$ cat config.mk
export PLATFORM = asap7
export DESIGN_NAME = bp_be_dual_issue_sched_flat
export DESIGN_NICKNAME = d
export VERILOG_FILES = /design/src/rtl/bp_be_dual_issue_sched_if.sv /design/src/rtl/bp_be_dual_issue_sched.sv /design/src/flat_wrapper.sv
export SDC_FILE = /design/constraint.sdc
export NUM_CORES = 1
export LEC_CHECK = 0
export BUFFER_PORTS_ARGS = -buffer_cell BUFx2_ASAP7_75t_R
export CAP_MARGIN = 20
export CORE_MARGIN = 1.2
export CORE_UTILIZATION = 43
export CORNER = WC
export CTS_CLUSTER_SIZE = 30
export DETAILED_ROUTE_END_ITERATION = 6
export PLACE_DENSITY = 0.65
export SYNTH_ARGS = -nofsm -noshare
export SYNTH_HDL_FRONTEND = slang
export SYNTH_SLANG_ARGS = --single-unit
$ cat constraint.sdc
# times in ps, capacitances in fF
create_clock -name clk_i -period 1205 [get_ports clk_i]
set_input_delay 120.5 -clock clk_i [delete_from_list [all_inputs] [get_ports clk_i]]
set_output_delay 120.5 -clock clk_i [all_outputs]
set_load 2 [all_outputs]
$ cat src/rtl/bp_be_dual_issue_sched_if.sv
// Decode-to-scheduler pair bus and the scheduler's issue outputs.
// Handshake: a pair transfers on a rising clock edge where pair_v_i & pair_ready_o;
// pair_v_i and the payload hold steady until that edge; issue_v_o needs no ready.
interface bp_be_dual_issue_sched_if #(
  parameter int instr_width_p    = 32,
  parameter int reg_addr_width_p = 5
);
  logic                                   pair_v_i;
  logic                                   pair_ready_o;
  logic [1:0]                             in_v_i;
  logic [1:0][instr_width_p-1:0]          in_instr_i;
  logic [1:0][reg_addr_width_p-1:0]       in_rs1_i;
  logic [1:0][reg_addr_width_p-1:0]       in_rs2_i;
  logic [1:0]                             in_rs1_r_v_i;
  logic [1:0]                             in_rs2_r_v_i;
  logic [1:0][reg_addr_width_p-1:0]       in_rd_i;
  logic [1:0]                             in_rd_w_v_i;
  logic [1:0]                             in_long_i;
  logic [1:0]                             issue_v_o;
  logic [1:0][instr_width_p-1:0]          issue_instr_o;

  modport master (
    output pair_v_i, in_v_i, in_instr_i, in_rs1_i, in_rs2_i, in_rs1_r_v_i,
           in_rs2_r_v_i, in_rd_i, in_rd_w_v_i, in_long_i,
    input  pair_ready_o, issue_v_o, issue_instr_o
  );

  modport slave (
    input  pair_v_i, in_v_i, in_instr_i, in_rs1_i, in_rs2_i, in_rs1_r_v_i,
           in_rs2_r_v_i, in_rd_i, in_rd_w_v_i, in_long_i,
    output pair_ready_o, issue_v_o, issue_instr_o
  );
endinterface

$ cat src/rtl/bp_be_dual_issue_sched.sv
// In-order dual-issue pairing controller: 2-slot issue buffer plus a pending-register
// scoreboard for long-latency destinations; issues both slots, slot 0 only, or nothing.
module bp_be_dual_issue_sched #(
  parameter int reg_addr_width_gp = 5,
  parameter int instr_width_gp    = 32,
  parameter int stall_cnt_width_p = 16
) (
  input  logic                              clk_i,
  input  logic                              reset_i,
  input  logic                              flush_i,
  bp_be_dual_issue_sched_if.slave           pair_if,
  input  logic                              clear_v_i,
  input  logic [reg_addr_width_gp-1:0]      clear_rd_i,
  output logic [stall_cnt_width_p-1:0]      stall_cnt_o,
  output logic [1:0]                        state_o,
  output logic [2**reg_addr_width_gp-1:0]   pending_o
);

  localparam int nregs_lp = 2**reg_addr_width_gp;

  typedef enum logic [1:0] {EMPTY = 2'd0, PAIR = 2'd1, SINGLE = 2'd2} state_e;

  typedef struct packed {
    logic [instr_width_gp-1:0]    instr;
    logic [reg_addr_width_gp-1:0] rs1;
    logic [reg_addr_width_gp-1:0] rs2;
    logic [reg_addr_width_gp-1:0] rd;
    logic                         rs1_v;
    logic                         rs2_v;
    logic                         rd_w_v;
    logic                         long_op;
  } slot_s;

  state_e                         state_q, state_n;
  slot_s [1:0]                    slot_q, in_slot;
  logic [nregs_lp-1:0]            pending_q, pending_n, set_vec, clear_vec;
  logic [stall_cnt_width_p-1:0]   stall_cnt_q;
  logic [1:0]                     issue_v;
  logic                           haz0, haz1, s0_writes, all_issue, accept, load, shift;

  function automatic logic pend_hazard(input slot_s s, input logic [nregs_lp-1:0] p);
    return (s.rs1_v & p[s.rs1]) | (s.rs2_v & p[s.rs2]) | (s.rd_w_v & p[s.rd]);
  endfunction

  always_comb begin
    for (int s = 0; s < 2; s++) begin
      in_slot[s].instr   = pair_if.in_instr_i[s];
      in_slot[s].rs1     = pair_if.in_rs1_i[s];
      in_slot[s].rs2     = pair_if.in_rs2_i[s];
      in_slot[s].rd      = pair_if.in_rd_i[s];
      in_slot[s].rs1_v   = pair_if.in_rs1_r_v_i[s];
      in_slot[s].rs2_v   = pair_if.in_rs2_r_v_i[s];
      in_slot[s].rd_w_v  = pair_if.in_rd_w_v_i[s];
      in_slot[s].long_op = pair_if.in_long_i[s];
    end
  end

  // Hazards read only registered pending bits: a writeback clear is visible next cycle.
  always_comb begin
    s0_writes = slot_q[0].rd_w_v & (slot_q[0].rd != '0);
    haz0      = pend_hazard(slot_q[0], pending_q);
    haz1      = pend_hazard(slot_q[1], pending_q)
              | (s0_writes & slot_q[1].rs1_v & (slot_q[1].rs1 == slot_q[0].rd))
              | (s0_writes & slot_q[1].rs2_v & (slot_q[1].rs2 == slot_q[0].rd))
              | (s0_writes & slot_q[1].rd_w_v & (slot_q[1].rd == slot_q[0].rd))
              | (slot_q[0].long_op & slot_q[1].long_op);
    issue_v[0] = (state_q != EMPTY) & ~reset_i & ~flush_i & ~haz0;
    issue_v[1] = (state_q == PAIR) & issue_v[0] & ~haz1;
    all_issue  = ((state_q == SINGLE) & issue_v[0]) | ((state_q == PAIR) & issue_v[1]);
    pair_if.pair_ready_o = ~reset_i & ~flush_i & ((state_q == EMPTY) | all_issue);
    accept     = pair_if.pair_v_i & pair_if.pair_ready_o;
  end

  assign pair_if.issue_v_o     = issue_v;
  assign pair_if.issue_instr_o = {slot_q[1].instr, slot_q[0].instr};

  always_comb begin
    state_n = state_q;
    load    = 1'b0;
    shift   = 1'b0;
    if (flush_i) begin
      state_n = EMPTY;
    end else if (accept) begin
      state_n = pair_if.in_v_i[1] ? PAIR : SINGLE;
      load    = 1'b1;
    end else begin
      case (state_q)
        PAIR: begin
          if (issue_v[1]) begin
            state_n = EMPTY;
          end else if (issue_v[0]) begin
            state_n = SINGLE;
            shift   = 1'b1;
          end
        end
        SINGLE:  if (issue_v[0]) state_n = EMPTY;
        default: state_n = state_q;
      endcase
    end
  end

  always_ff @(posedge clk_i) begin
    if (reset_i) state_q <= EMPTY;
    else         state_q <= state_n;
  end

  always_ff @(posedge clk_i) begin
    if (load)       slot_q    <= in_slot;
    else if (shift) slot_q[0] <= slot_q[1];
  end

  // Set wins over clear; the WAW rule keeps the two slots from setting the same reg.
  always_comb begin
    set_vec   = '0;
    clear_vec = '0;
    for (int s = 0; s < 2; s++) begin
      if (issue_v[s] & slot_q[s].long_op & slot_q[s].rd_w_v & (slot_q[s].rd != '0))
        set_vec[slot_q[s].rd] = 1'b1;
    end
    if (clear_v_i) clear_vec[clear_rd_i] = 1'b1;
    pending_n = (pending_q & ~clear_vec) | set_vec;
  end

  always_ff @(posedge clk_i) begin
    if (reset_i) pending_q <= '0;
    else         pending_q <= pending_n;
  end

  always_ff @(posedge clk_i) begin
    if (reset_i)
      stall_cnt_q <= '0;
    else if ((state_q != EMPTY) && (issue_v == 2'b00) && !(&stall_cnt_q))
      stall_cnt_q <= stall_cnt_q + stall_cnt_width_p'(1);
  end

  assign stall_cnt_o = stall_cnt_q;
  assign state_o     = state_q;
  assign pending_o   = pending_q;

endmodule

$ cat src/flat_wrapper.sv
// flat-port wrapper written by rule: the top's interface ports become plain ports
module bp_be_dual_issue_sched_flat 
#(
  parameter int reg_addr_width_gp = 5,
  parameter int instr_width_gp    = 32,
  parameter int stall_cnt_width_p = 16
)
  (clk_i, reset_i, flush_i, clear_v_i, clear_rd_i, stall_cnt_o, state_o, pending_o, pair_if_pair_v_i, pair_if_in_v_i, pair_if_in_instr_i, pair_if_in_rs1_i, pair_if_in_rs2_i, pair_if_in_rs1_r_v_i, pair_if_in_rs2_r_v_i, pair_if_in_rd_i, pair_if_in_rd_w_v_i, pair_if_in_long_i, pair_if_pair_ready_o, pair_if_issue_v_o, pair_if_issue_instr_o);
  bp_be_dual_issue_sched_if #(.instr_width_p(32), .reg_addr_width_p(5)) pair_if_i ();
  input  logic clk_i;
  input  logic reset_i;
  input  logic flush_i;
  input  logic clear_v_i;
  input  logic [reg_addr_width_gp-1:0] clear_rd_i;
  output logic [stall_cnt_width_p-1:0] stall_cnt_o;
  output logic [1:0] state_o;
  output logic [2**reg_addr_width_gp-1:0] pending_o;
  input wire logic [$bits(pair_if_i.pair_v_i)-1:0] pair_if_pair_v_i;
  input wire logic [$bits(pair_if_i.in_v_i)-1:0] pair_if_in_v_i;
  input wire logic [$bits(pair_if_i.in_instr_i)-1:0] pair_if_in_instr_i;
  input wire logic [$bits(pair_if_i.in_rs1_i)-1:0] pair_if_in_rs1_i;
  input wire logic [$bits(pair_if_i.in_rs2_i)-1:0] pair_if_in_rs2_i;
  input wire logic [$bits(pair_if_i.in_rs1_r_v_i)-1:0] pair_if_in_rs1_r_v_i;
  input wire logic [$bits(pair_if_i.in_rs2_r_v_i)-1:0] pair_if_in_rs2_r_v_i;
  input wire logic [$bits(pair_if_i.in_rd_i)-1:0] pair_if_in_rd_i;
  input wire logic [$bits(pair_if_i.in_rd_w_v_i)-1:0] pair_if_in_rd_w_v_i;
  input wire logic [$bits(pair_if_i.in_long_i)-1:0] pair_if_in_long_i;
  output wire logic [$bits(pair_if_i.pair_ready_o)-1:0] pair_if_pair_ready_o;
  output wire logic [$bits(pair_if_i.issue_v_o)-1:0] pair_if_issue_v_o;
  output wire logic [$bits(pair_if_i.issue_instr_o)-1:0] pair_if_issue_instr_o;
  assign pair_if_i.pair_v_i = pair_if_pair_v_i;
  assign pair_if_i.in_v_i = pair_if_in_v_i;
  assign pair_if_i.in_instr_i = pair_if_in_instr_i;
  assign pair_if_i.in_rs1_i = pair_if_in_rs1_i;
  assign pair_if_i.in_rs2_i = pair_if_in_rs2_i;
  assign pair_if_i.in_rs1_r_v_i = pair_if_in_rs1_r_v_i;
  assign pair_if_i.in_rs2_r_v_i = pair_if_in_rs2_r_v_i;
  assign pair_if_i.in_rd_i = pair_if_in_rd_i;
  assign pair_if_i.in_rd_w_v_i = pair_if_in_rd_w_v_i;
  assign pair_if_i.in_long_i = pair_if_in_long_i;
  assign pair_if_pair_ready_o = pair_if_i.pair_ready_o;
  assign pair_if_issue_v_o = pair_if_i.issue_v_o;
  assign pair_if_issue_instr_o = pair_if_i.issue_instr_o;
  bp_be_dual_issue_sched #(.reg_addr_width_gp(reg_addr_width_gp), .instr_width_gp(instr_width_gp), .stall_cnt_width_p(stall_cnt_width_p)) u_core (.clk_i(clk_i), .reset_i(reset_i), .flush_i(flush_i), .pair_if(pair_if_i), .clear_v_i(clear_v_i), .clear_rd_i(clear_rd_i), .stall_cnt_o(stall_cnt_o), .state_o(state_o), .pending_o(pending_o));
endmodule
# --- Word-level counts from Yosys, hierarchy flattened ---
# Index checks and enable logic that the tools add are counted.
# W data, S select, Z words.
totals:
  reg_bits: 152
  output_inout_bits: 117
  elab_cells: 137
classes:
  add_sub_neg: 1
  n_lt_le_gt_ge: 10
  n_eq_ne: 7
  mux: 36
  n_bitwise: 48
  reduce_logical: 16
op_table:
  columns: ["cell", "count"]
  rows:
  - ["$mux W51", 2]
  - ["$mux W32", 3]
  - ["$or A32 B32 Y32", 2]
  - ["$lt A5 B6 Y1 const B", 7]
  - ["$and A32 B32 Y32", 1]
  - ["$not A32 Y32", 1]
  - ["$and A1 B1 Y1", 30]
  - ["$bmux W1 S5", 6]
  - ["$add A16 B1 Y16 const B", 1]
  - ["$mux W1", 16]
  - ["$reduce_and A16 Y1", 1]
  - ["$demux W1 S5", 3]
  - ["$eq A5 B5 Y1", 3]
  - ["$ge A5 B1 Y1 const B", 3]
  - ["$mux W2", 5]
  - ["$or A1 B1 Y1", 10]
  - ["$reduce_bool A5 Y1", 2]
  - ["$logic_and A1 B1 Y1", 5]
  - ["$logic_not A2 Y1", 2]
  - ["$ne A4 B1 Y1 const B", 1]
  - ["$not A1 Y1", 4]
  - ["$pmux W2 S2", 1]
  - ["$reduce_bool A2 Y1", 2]
  - ["$ne A3 B1 Y1 const B", 1]
  - ["other kinds (6)", 6]

# --- Longest topological paths before layout ---
# Gate-level depths: netlist of run 1.
logic_depth:
  word_depth: 20
  ltp_mapped: 14

# --- Worst setup path after synthesis of run 1 ---
# No wires, ideal clock.
synth_path:
  kind: "reg2out"
  from: "register u_core.pending_q[25], in the netlist u_core.pending_o[25]"
  to: "output port pair_if_pair_ready_o"
  t_arrival_ps: 633.4
  required_time_ps: 1084.5
  path_slack_ps: 451.1
  stages_incl_launch_ff: 12
  path_buffers: 3
  path_cell_list: "DFFHQNx1 -> INVx1 -> AO21x1 -> AO222x2 -> OR4x1 -> OA211x2 -> OR4x1 -> BUFx3 -> OR3x1 -> BUFx6f -> BUFx2 -> NAND2x1"
synth_between:
  elab_chain_len: 15
  word_cells_on_any_way: 36
  cone_classes: "mux: 12; bitwise: 24"
synth_lines:
  columns: ["item", "line_no", "source"]
  rows:
  - ["start, declared", "bp_be_dual_issue_sched.sv:36", "logic [nregs_lp-1:0] pending_q, pending_n, set_vec, clear_vec;"]
  - ["start signal, assigned", "bp_be_dual_issue_sched.sv:126", "else pending_q <= pending_n;"]
  - ["$bmux W1 S5", "bp_be_dual_issue_sched.sv:42", "return (s.rs1_v & p[s.rs1]) | (s.rs2_v & p[s.rs2]) | (s.rd_w_v & p[s.rd]);"]
  - ["$mux W1 (implied by the code)", "bp_be_dual_issue_sched.sv:42", null]
  - ["$and A1 B1 Y1", "bp_be_dual_issue_sched.sv:42", null]
  - ["$or A1 B1 Y1 (2 in a row)", "bp_be_dual_issue_sched.sv:42", null]
  - ["$or A1 B1 Y1", "bp_be_dual_issue_sched.sv:63", "| (s0_writes & slot_q[1].rs1_v & (slot_q[1].rs1 == slot_q[0].rd))"]
  - ["$or A1 B1 Y1", "bp_be_dual_issue_sched.sv:64", "| (s0_writes & slot_q[1].rs2_v & (slot_q[1].rs2 == slot_q[0].rd))"]
  - ["$or A1 B1 Y1", "bp_be_dual_issue_sched.sv:65", "| (s0_writes & slot_q[1].rd_w_v & (slot_q[1].rd == slot_q[0].rd))"]
  - ["$or A1 B1 Y1", "bp_be_dual_issue_sched.sv:66", "| (slot_q[0].long_op & slot_q[1].long_op);"]
  - ["$not A1 Y1", "bp_be_dual_issue_sched.sv:68", "issue_v[1] = (state_q == PAIR) & issue_v[0] & ~haz1;"]
  - ["$and A1 B1 Y1", "bp_be_dual_issue_sched.sv:68", null]
  - ["$and A1 B1 Y1", "bp_be_dual_issue_sched.sv:69", "all_issue = ((state_q == SINGLE) & issue_v[0]) | ((state_q == PAIR) & issue_v[1]);"]
  - ["$or A1 B1 Y1 (*)", "bp_be_dual_issue_sched.sv:69", null]
  - ["$or A1 B1 Y1 (*)", "bp_be_dual_issue_sched.sv:70", "pair_if.pair_ready_o = ~reset_i & ~flush_i & ((state_q == EMPTY) | all_issue);"]
  - ["$and A1 B1 Y1 (*)", "bp_be_dual_issue_sched.sv:70", null]
  - ["end, declared", "flat_wrapper.sv:28", "output wire logic [$bits(pair_if_i.pair_ready_o)-1:0] pair_if_pair_ready_o;"]
# Every way passes the cells marked *; elsewhere a longest branch is shown, timed or not. The select of a mux whose other input is x is not followed.

# --- Worst setup path in the final report of run 1 ---
layout_path:
  from: "register u_core.slot_q[6] (netlist bit)"
  to: "output port pair_if_issue_v_o[0]"
layout_between:
  elab_chain_len: 6
layout_lines:
  columns: ["item", "line_no", "source"]
  rows:
  - ["start, declared", "bp_be_dual_issue_sched.sv:35", "slot_s [1:0] slot_q, in_slot;"]
  - ["start signal, assigned", "bp_be_dual_issue_sched.sv:108", "if (load) slot_q <= in_slot;"]
  - ["$bmux W1 S5", "bp_be_dual_issue_sched.sv:42", null]
  - ["$mux W1 (implied by the code)", "bp_be_dual_issue_sched.sv:42", null]
  - ["$and A1 B1 Y1", "bp_be_dual_issue_sched.sv:42", null]
  - ["$or A1 B1 Y1", "bp_be_dual_issue_sched.sv:42", null]
  - ["$not A1 Y1", "bp_be_dual_issue_sched.sv:67", "issue_v[0] = (state_q != EMPTY) & ~reset_i & ~flush_i & ~haz0;"]
  - ["$and A1 B1 Y1", "bp_be_dual_issue_sched.sv:67", null]
  - ["end, declared", "flat_wrapper.sv:29", "output wire logic [$bits(pair_if_i.issue_v_o)-1:0] pair_if_issue_v_o;"]
# No other way between the ends. The select of a mux whose other input is x is not followed.

==> results of run 1 <==
==> through the flow <==
stage | util | total power [mW]
final | 0.4686 | 0.5646
after global routing | 0.4686 | 0.5832
after detailed placement | 0.4534 | 0.4437
after global placement | 0.4534 | 0.4417
after CTS | 0.4686 | 0.5648
after floorplan | - | 0.4225
==> state kept, by name, indices dropped and copies added (netlist names) <==
signal,count
u_core.pair_if.issue_instr_o,64
u_core.stall_cnt_o,16
u_core.pending_o,32
u_core.slot_q,38
u_core.state_o,2
==> area by class of cell <==
type,count,area share
clock buffer,26,0.02963
clock inverter,6,0.002868
sequential,152,0.2427
inverter,161,0.03943
tap,146,0.02326
multi-input combinational,840,0.5617
timing repair buffer,249,0.1004
==> report_power, final <==
| group | leakage (nW) | internal [mW] | switching, mW |
|---|---|---|---|
| clock | 121 | 0.0758 | 0.0474 |
| combinational | 1670 | 0.116 | 0.107 |
| sequential | 462 | 0.168 | 0.0478 |
| total | 2250 | 0.360 | 0.203 |
==> kinds of logic (layout without fill, tap and decap cells) <==
| group | after synthesis | count (layout) |
|---|---|---|
| compound gates | 492 | 492 |
| buf+inv | 365 | 442 |
| simple gates | 326 | 326 |
| flops | 152 | 152 |
| xor+xnor | 22 | 22 |
==> final timing paths <==
check / startpoint / to / slack [ps] / cells past startpoint
min reg2reg: u_core.stall_cnt_o[15] / u_core.stall_cnt_o[15] / 85 / 1
max reg2reg: u_core.slot_q[6] / u_core.slot_q[16] / 272 / 11
min: pair_if_in_v_i[1] / u_core.state_o[0] / 25 / 2
max: u_core.slot_q[6] / pair_if_issue_v_o[0] / 168 / 10
==> cells in the mapped netlist, drive strengths merged <==
library cell / count
NAND3: 2
OR4: 30
OR5: 5
AOI211: 20
AO21: 64
OR3: 35
OAI22: 1
INV: 161
OA21: 133
AO211: 102
NOR2: 39
AO222: 6
NAND2: 71
AOI21: 67
OAI21: 11
AND4: 56
AND3: 37
XOR2: 15
OA211: 64
AO22: 3
AO221: 15
AND5: 4
AOI221: 2
XNOR2: 7
AND2: 34
DFFHQN: 152
OA31: 2
BUF: 204
AO31: 2
OR2: 3
NOR3: 10
==> per-layer routing <==
| metal | track usage | wire length [um] | vias to the layer above | part of all wire |
|---|---|---|---|---|
| M7 | 0 | 0 | - | 0 |
| M6 | 0 | 0 | 0 | 0 |
| M5 | 0.02875 | 178 | 2 | 0.039 |
| M4 | 0.05241 | 592 | 179 | 0.13 |
| M3 | 0.2040 | 2081 | 946 | 0.46 |
| M2 | 0.2341 | 1664 | 6954 | 0.37 |
| M1 | - | - | 4866 | - |
==> reports/results.txt, run 1 <==
Max clock buf depth = 2
worst slew pin tran = 256.8 ps
WHS = 24.67 ps
starting DRC count in detailed routing = 302
GRT Util Overall = 0.1062
Rel. slew slack = 0.1975
max_cap viols = 0
Buf/Inv on CP = 4
register bit total from synthesis = 152
fillcell total = 1965
Slew Viols, Final = 0
cells along the critical path = BUFx2, AND3x1, OA211x2, AO22x1, OR4x1, OA31x2, OR4x1, INVx2, BUFx3, BUFx2
Place WS = 283.2 ps
post-cts sizing count = 0
CP Capture Type = primary output
minimum clock period = 1037 ps
Final TNS setup = 0 ps
Syn Std Cell Area = 170.3 um^2
Critical Path Start Type = register
syn nets = 1471
fraction of layout cells with a size suffix above 1 = 0.4742
DR pass1 iterations = 4
Crit-path slowest cell = DFFHQNx1
Wirelength per Cell = 2.859 um
largest net degree at the start of global routing = 105
Final WS setup = 167.6 ps
Clk pin slew, worst setup/hold paths = 26 ps
crit path max fanout = 62
Antenna diodes = 0
RSZ-0062 raised after global routing = no
port bufs = 229
DRC Markers = 0
Worst Setup Path Type = register to primary output
IO Pins = 231
WL final = 4517 um
first-pass GRT wire length = 6720 um
Cells after DPL = 1548
vias in the first global route = 11736
Final Instance Area = 183.0 um^2
top post-synthesis cells by area = DFFHQNx1 (26%), AO211x2 (14%), OA21x2 (8.0%), BUFx2 (6.9%), AOI21x1 (4.6%)
# setup viols final = 0
Avg Synthesized Cell Area = 0.1255 um^2
Core ar. = 390.6 um^2
yosys warns = 1
DR vias/cell = 8.194
clock skew = 10.47 ps
Synth top area share = 0.2602
Initial Util = 0.4361
register area = 44.43 um^2
maximum clock rate = 964.0 MHz
commonest non-fill, non-tap cell in the layout = BUFx2
Clk Latency, worst-skew pair = 130 ps
status = completed
power density over the cells = 3085 nW/um^2
TritonCTS clock tree = done
Hold Path Class = input port to register
fin nets = 1535
row count = 73
cell count after synthesis = 1357
post-detail-place hpwl = 3332 um
Hold Fails Final Rpt = 0
worst vdd ir = 1.151 mV
Area after DPL = 177.1 um^2
H-tree Lvls = 4
adder-cell share of the synthesized area = 0
post-route insts no fill = 1580
post-CTS setup buffer count = 0
footprint of the multi-input gates = 102.8 um^2
die footprint = 497.4 um^2
most frequent cells in the layout = BUFx2 (244), INVx1 (154), DFFHQNx1 (145)
GR Overflow Total = 0
Post-CTS Hold Buffers = 0
post-synthesis cell type count = 38
sequential share of the synthesized area = 0.2602
clock root cell = BUFx4
WP data required = 1085 ps
clock sinks = 152
post-synthesis xor/xnor area fraction = 0.02071
largest family of logic cells by synthesized area = compound AO/OA/AOI/OAI gates
Num CTS Buffers = 17
post-synthesis simple-gate area fraction = 0.1816
vias = 12947
cell accounting for the most synthesized area = DFFHQNx1
antenna-violating nets left = 0
die span in y = 22.30 um
Syn-to-layout area delta = 7.455%
Die W = 22.30 um
Compound-Gate Fraction of Synth Area = 0.4012
Final Cycle Share = 0.8609
CP top delay family = buffers and inverters
Critical Path AT = 917 ps
CP max stage delay = 133 ps
Placer Congestion = 0.5947
Leakage = 2254 nW
Note: power is estimated with default switching activity, not from simulation.
==> run 2: changes to the inputs <==
--- a/config.mk
+++ b/config.mk
@@ -7,7 +7,6 @@
 export LEC_CHECK = 0
 export BUFFER_PORTS_ARGS = -buffer_cell BUFx2_ASAP7_75t_R
 export CAP_MARGIN = 20
-export CORE_MARGIN = 1.2
 export CORE_UTILIZATION = 43
 export CORNER = WC
 export CTS_CLUSTER_SIZE = 30
==> run 2 against run 1 <==
- clock skew decreased by 1.3 ps
- worst setup slack got worse by 17 ps
- non-clock buffer count increased by 1
- register-to-register slack got worse by 58 ps
- fmax decreased by 1.6%
==> reports/results.txt, run 2 (synthesized netlist as in run 1, its figures left out) <==
RR Startpoint = u_core.slot_q[56]
Syn-to-layout area delta = 8.012%
clock skew = 9.210 ps
Hold Path Class = input port to register
footprint of the multi-input gates = 102.8 um^2
DR vias/cell = 8.245
largest net degree at the start of global routing = 79
fraction of layout cells with a size suffix above 1 = 0.4746
Slew Viols, Final = 0
Critical Path AT = 933 ps
Initial Util = 0.4349
die footprint = 479.7 um^2
DR pass1 iterations = 4
max_cap viols = 0
Worst Setup Path Type = register to primary output
post-CTS setup buffer count = 0
Clk Latency, worst-skew pair = 130 ps
most frequent cells in the layout = BUFx2 (243), INVx1 (154), DFFHQNx1 (145)
Reg2Reg Setup Slack = 214 ps
Placer Congestion = 0.5864
minimum clock period = 1054 ps
H-tree Lvls = 4
Final WS setup = 151.0 ps
Final TNS setup = 0 ps
row count = 73
wl on M2 = 1699 um
hold depth = 2
Hold Fails Final Rpt = 0
WL final = 4515 um
vias in the first global route = 11795
IO Pins = 231
Wirelength per Cell = 2.856 um
# setup viols final = 0
DRC Markers = 0
post-detail-place hpwl = 3306 um
port bufs = 229
Clk pin slew, worst setup/hold paths = 25 ps
maximum clock rate = 948.8 MHz
starting DRC count in detailed routing = 309
clock root cell = BUFx4
Area after DPL = 177.2 um^2
Antenna diodes = 0
DR WL M3 = 2036 um
RSZ-0062 raised after global routing = no
Worst Reg2Reg Path Length in Cells = 12
worst slew pin tran = 253.4 ps
post-cts sizing count = 0
die span in y = 21.90 um
register area = 44.43 um^2
Max clock buf depth = 2
Leakage = 2273 nW
Core ar. = 391.7 um^2
Final Cycle Share = 0.8747
antenna-violating nets left = 0
WP data required = 1085 ps
worst vdd ir = 1.280 mV
Place WS = 264.0 ps
CP Capture Type = primary output
vias = 13035
WHS = 24.90 ps
Rel. slew slack = 0.2082
TritonCTS clock tree = done
GR Overflow Total = 0
Die W = 21.90 um
max reg flops = 64
Critical Path Start Type = register
clock sinks = 152
post-layout util = 0.4697
GRT Util Overall = 0.1110
Worst Hold Endpoint = u_core.state_o[0]
Post-CTS Hold Buffers = 0
first-pass GRT wire length = 6654 um
commonest non-fill, non-tap cell in the layout = BUFx2
crit path max fanout = 66
fillcell total = 1992
R2R Path End = u_core.pair_if.issue_instr_o[7]
Num CTS Buffers = 17
routed wl M4 = 596 um
Final Instance Area = 184.0 um^2
status = completed
power density over the cells = 3134 nW/um^2
fin nets = 1536
critical hold path startpoint = pair_if_in_v_i[1]
-- run 2: cell count changes in the layout (fill, tap and decap cells not counted), moves of 2 or more --
cell / delta
BUFx5: -3
BUFx6f: +2
BUFx10: +5
INVx5: -3
-- run 2: how the worst max path moves through the flow --
stage | end | start
after CTS | pair_if_issue_v_o[1] | u_core.slot_q[56]
after floorplan | pair_if_pair_ready_o | u_core.pending_o[25]
final | pair_if_issue_v_o[1] | u_core.slot_q[6]
after global routing | pair_if_issue_v_o[1] | u_core.slot_q[56]
after detailed placement | u_core.pair_if.issue_instr_o[1] | u_core.slot_q[56]
after global placement | u_core.pair_if.issue_instr_o[22] | u_core.slot_q[56]
-- run 2: per-stage QoR --
step / power, mW / instances
5_1_grt: 0.5953 / 1581
3_5_place_dp: 0.4439 / 1549
4_1_cts: 0.5767 / 1581
6_report: 0.5767 / 1581
2_1_floorplan: 0.4225 / 1357
3_3_place_gp: 0.4417 / 1549
-- run 2: power by group --
part           internal (mW)  switching (mW)
clock network         0.0876          0.0476
logic                  0.116           0.108
registers              0.168          0.0477
total                  0.371           0.203
-- run 2: final cells by class --
cell class | instances | area share
clock buffers | 29 | 0.03447
clock inverters | 3 | 0.002536
inverters | 161 | 0.03923
multi-input cells | 840 | 0.5588
flip-flops and latches | 152 | 0.2415
well taps | 146 | 0.02314
repair buffers | 250 | 0.1004
-- run 2: layer usage --
metal	share of wire	vias to the layer above	GRT usage
M1	-	4868	-
M2	0.38	7044	0.2518
M3	0.45	952	0.2076
M4	0.13	169	0.05306
M5	0.040	2	0.03273
M6	0.00022	0	0
M7	0	-	0
-- run 2: critical path, stage by stage, from the launching register on --
cell and delay (ps):
DFFHQNx1 161, NOR3x1 71, OA211x2 74, AO22x1 41, OR4x1 67, OA31x2 40
OR4x1 89, OR3x1 84, BUFx6f 80, INVx5 29, BUFx2 40
==> run 3: changes to the inputs <==
==> constraint.sdc (replaced) <==
# times in ps, capacitances in fF
create_clock -name clk_i -period 1135 [get_ports clk_i]
set_input_delay 113.5 -clock clk_i [delete_from_list [all_inputs] [get_ports clk_i]]
set_output_delay 113.5 -clock clk_i [all_outputs]
set_load 2 [all_outputs]
==> run 3 against run 2 <==
- die area did not move
- critical path depth grew 1
- clock power up 9%
- clock-buffer cell count fell by 2
- register-to-register slack got worse by 17 ps
- combinational power increased by 5%
- cell count rose by 0.19%
- via count grew 1.1%
- first-iteration DRC count increased by 20%
- worst setup slack lost 97 ps
- core utilization grew 0.097 points
- cell area up 0.21%
- critical endpoint is now pair_if_pair_ready_o
- largest power group unchanged
==> reports/results.txt, run 3 (synthesized netlist as in run 1, its figures left out) <==
Post-CTS Hold Buffers = 0
die footprint = 479.7 um^2
Clk Latency, worst-skew pair = 131 ps
Rel. slew slack = 0.1721
most frequent cells in the layout = BUFx2 (242), INVx1 (154), DFFHQNx1 (145)
Sw Ratio = 0.3515
Core ar. = 391.7 um^2
Clk pwr share = 0.238
Reg power frac = 0.376
Placer Congestion = 0.6077
minimum clock period = 1080 ps
Final Cycle Share = 0.9520
Final TNS setup = 0 ps
DR pass1 iterations = 6
IO Pins = 231
vias = 13183
Antenna diodes = 0
die span in y = 21.90 um
Hold Path Class = input port to register
clock sinks = 152
Leakage = 2293 nW
fin nets = 1539
Comb power frac = 0.385
# setup viols final = 0
H-tree Lvls = 4
antenna-violating nets left = 0
Max clock buf depth = 2
Clk pin slew, worst setup/hold paths = 25 ps
TritonCTS clock tree = done
Wirelength per Cell = 2.853 um
fraction of layout cells with a size suffix above 1 = 0.4757
Cell Int Power = 397.5 uW
worst vdd ir = 1.101 mV
DR vias/cell = 8.323
Hold Fails Final Rpt = 0
Psw = 216.7 uW
vias in the first global route = 11696
clock skew = 8.192 ps
maximum clock rate = 925.5 MHz
clock root cell = BUFx4
Critical Path Start Type = register
largest net degree at the start of global routing = 63
GR Overflow Total = 0
Worst Setup Path Type = register to primary output
RSZ-0062 raised after global routing = no
row count = 73
fillcell total = 2016
DRC Markers = 0
status = completed
max_cap viols = 0
post-cts sizing count = 0
starting DRC count in detailed routing = 371
Slew Viols, Final = 0
WHS = 17.71 ps
CP Capture Type = primary output
crit path max fanout = 49
Syn-to-layout area delta = 8.234%
max reg flops = 64
post-detail-place hpwl = 3352 um
post-CTS setup buffer count = 0
commonest non-fill, non-tap cell in the layout = BUFx2
power density over the cells = 3343 nW/um^2
Num CTS Buffers = 17
WL final = 4519 um
port bufs = 229
Critical Path AT = 967 ps
Power Total = 616.4 uW
first-pass GRT wire length = 6656 um
Initial Util = 0.4349
worst slew pin tran = 264.9 ps
Die W = 21.90 um
GRT Util Overall = 0.1111
WP data required = 1022 ps
==> run 3: cell count changes in the layout (fill, tap and decap cells not counted) <==
cell	previous run	this run
BUFx4f	2	3
BUFx10	23	16
BUFx2	243	242
INVx3	2	5
CKINVDCx5p33	1	0
BUFx24	3	6
BUFx3	4	7
BUFx6f	2	4
==> run 3: metrics by stage <==
stage          area [um^2]  setup WS (ps)  cells  utilization
4_1_cts              184.4          65.35   1584       0.4707
2_1_floorplan        170.3          388.1   1357            -
5_1_grt              184.4          27.89   1584       0.4707
3_5_place_dp         177.6          210.3   1552       0.4534
6_report             184.4          54.51   1584       0.4707
3_3_place_gp         177.6          210.9   1552       0.4534
==> run 3: metal layers <==
metal	vias up	track usage	wire (um)	part of all wire
M4	164	0.05363	616	0.14
M7	-	0	0	0
M5	0	0.03273	181	0.040
M1	4874	-	-	-
M2	7135	0.2540	1673	0.37
M6	0	0	0	0
M3	1010	0.2059	2048	0.45
==> run 3: worst max-delay path, cell delays in order, from the launching register on <==
cell and delay, ps:
DFFHQNx1 136, BUFx2 76, AND3x1 43, OA211x2 63, AO22x1 42, OR4x1 65
OA31x2 39, OR4x1 87, OA21x2 89, BUFx5 96, NAND2x1 36, BUFx2 42
==> run 3: area by class of cell <==
type | instances | area [um^2] | area share
Inverter | 161 | 7.217 | 0.03915
Clock inverter | 5 | 0.3645 | 0.001977
Sequential cell | 152 | 44.43 | 0.2410
Timing Repair Buffer | 253 | 18.88 | 0.1024
Clock buffer | 27 | 6.415 | 0.03480
Multi-Input combinational cell | 840 | 102.8 | 0.5576
Tap cell | 146 | 4.257 | 0.02309
==> run 3: worst paths after layout <==
kind	slack, ps	startpoint	depth (start not counted)	to
worst max register to register	197	u_core.slot_q[55]	11	u_core.pair_if.issue_instr_o[25]
worst min register to register	84	u_core.stall_cnt_o[15]	1	u_core.stall_cnt_o[15]
worst max-delay path	55	u_core.slot_q[6]	11	pair_if_pair_ready_o
worst min-delay path	18	pair_if_in_v_i[1]	2	u_core.state_o[0]
==> run 3: power by group through the flow <==
stage | clock [mW] | sequential (mW) | combinational, mW
global placement | 0 | 0.234 | 0.235
finish | 0.147 | 0.232 | 0.237
CTS | 0.148 | 0.231 | 0.237
global route | 0.153 | 0.235 | 0.248
floorplan | 0 | 0.200 | 0.248
detailed placement | 0 | 0.235 | 0.237
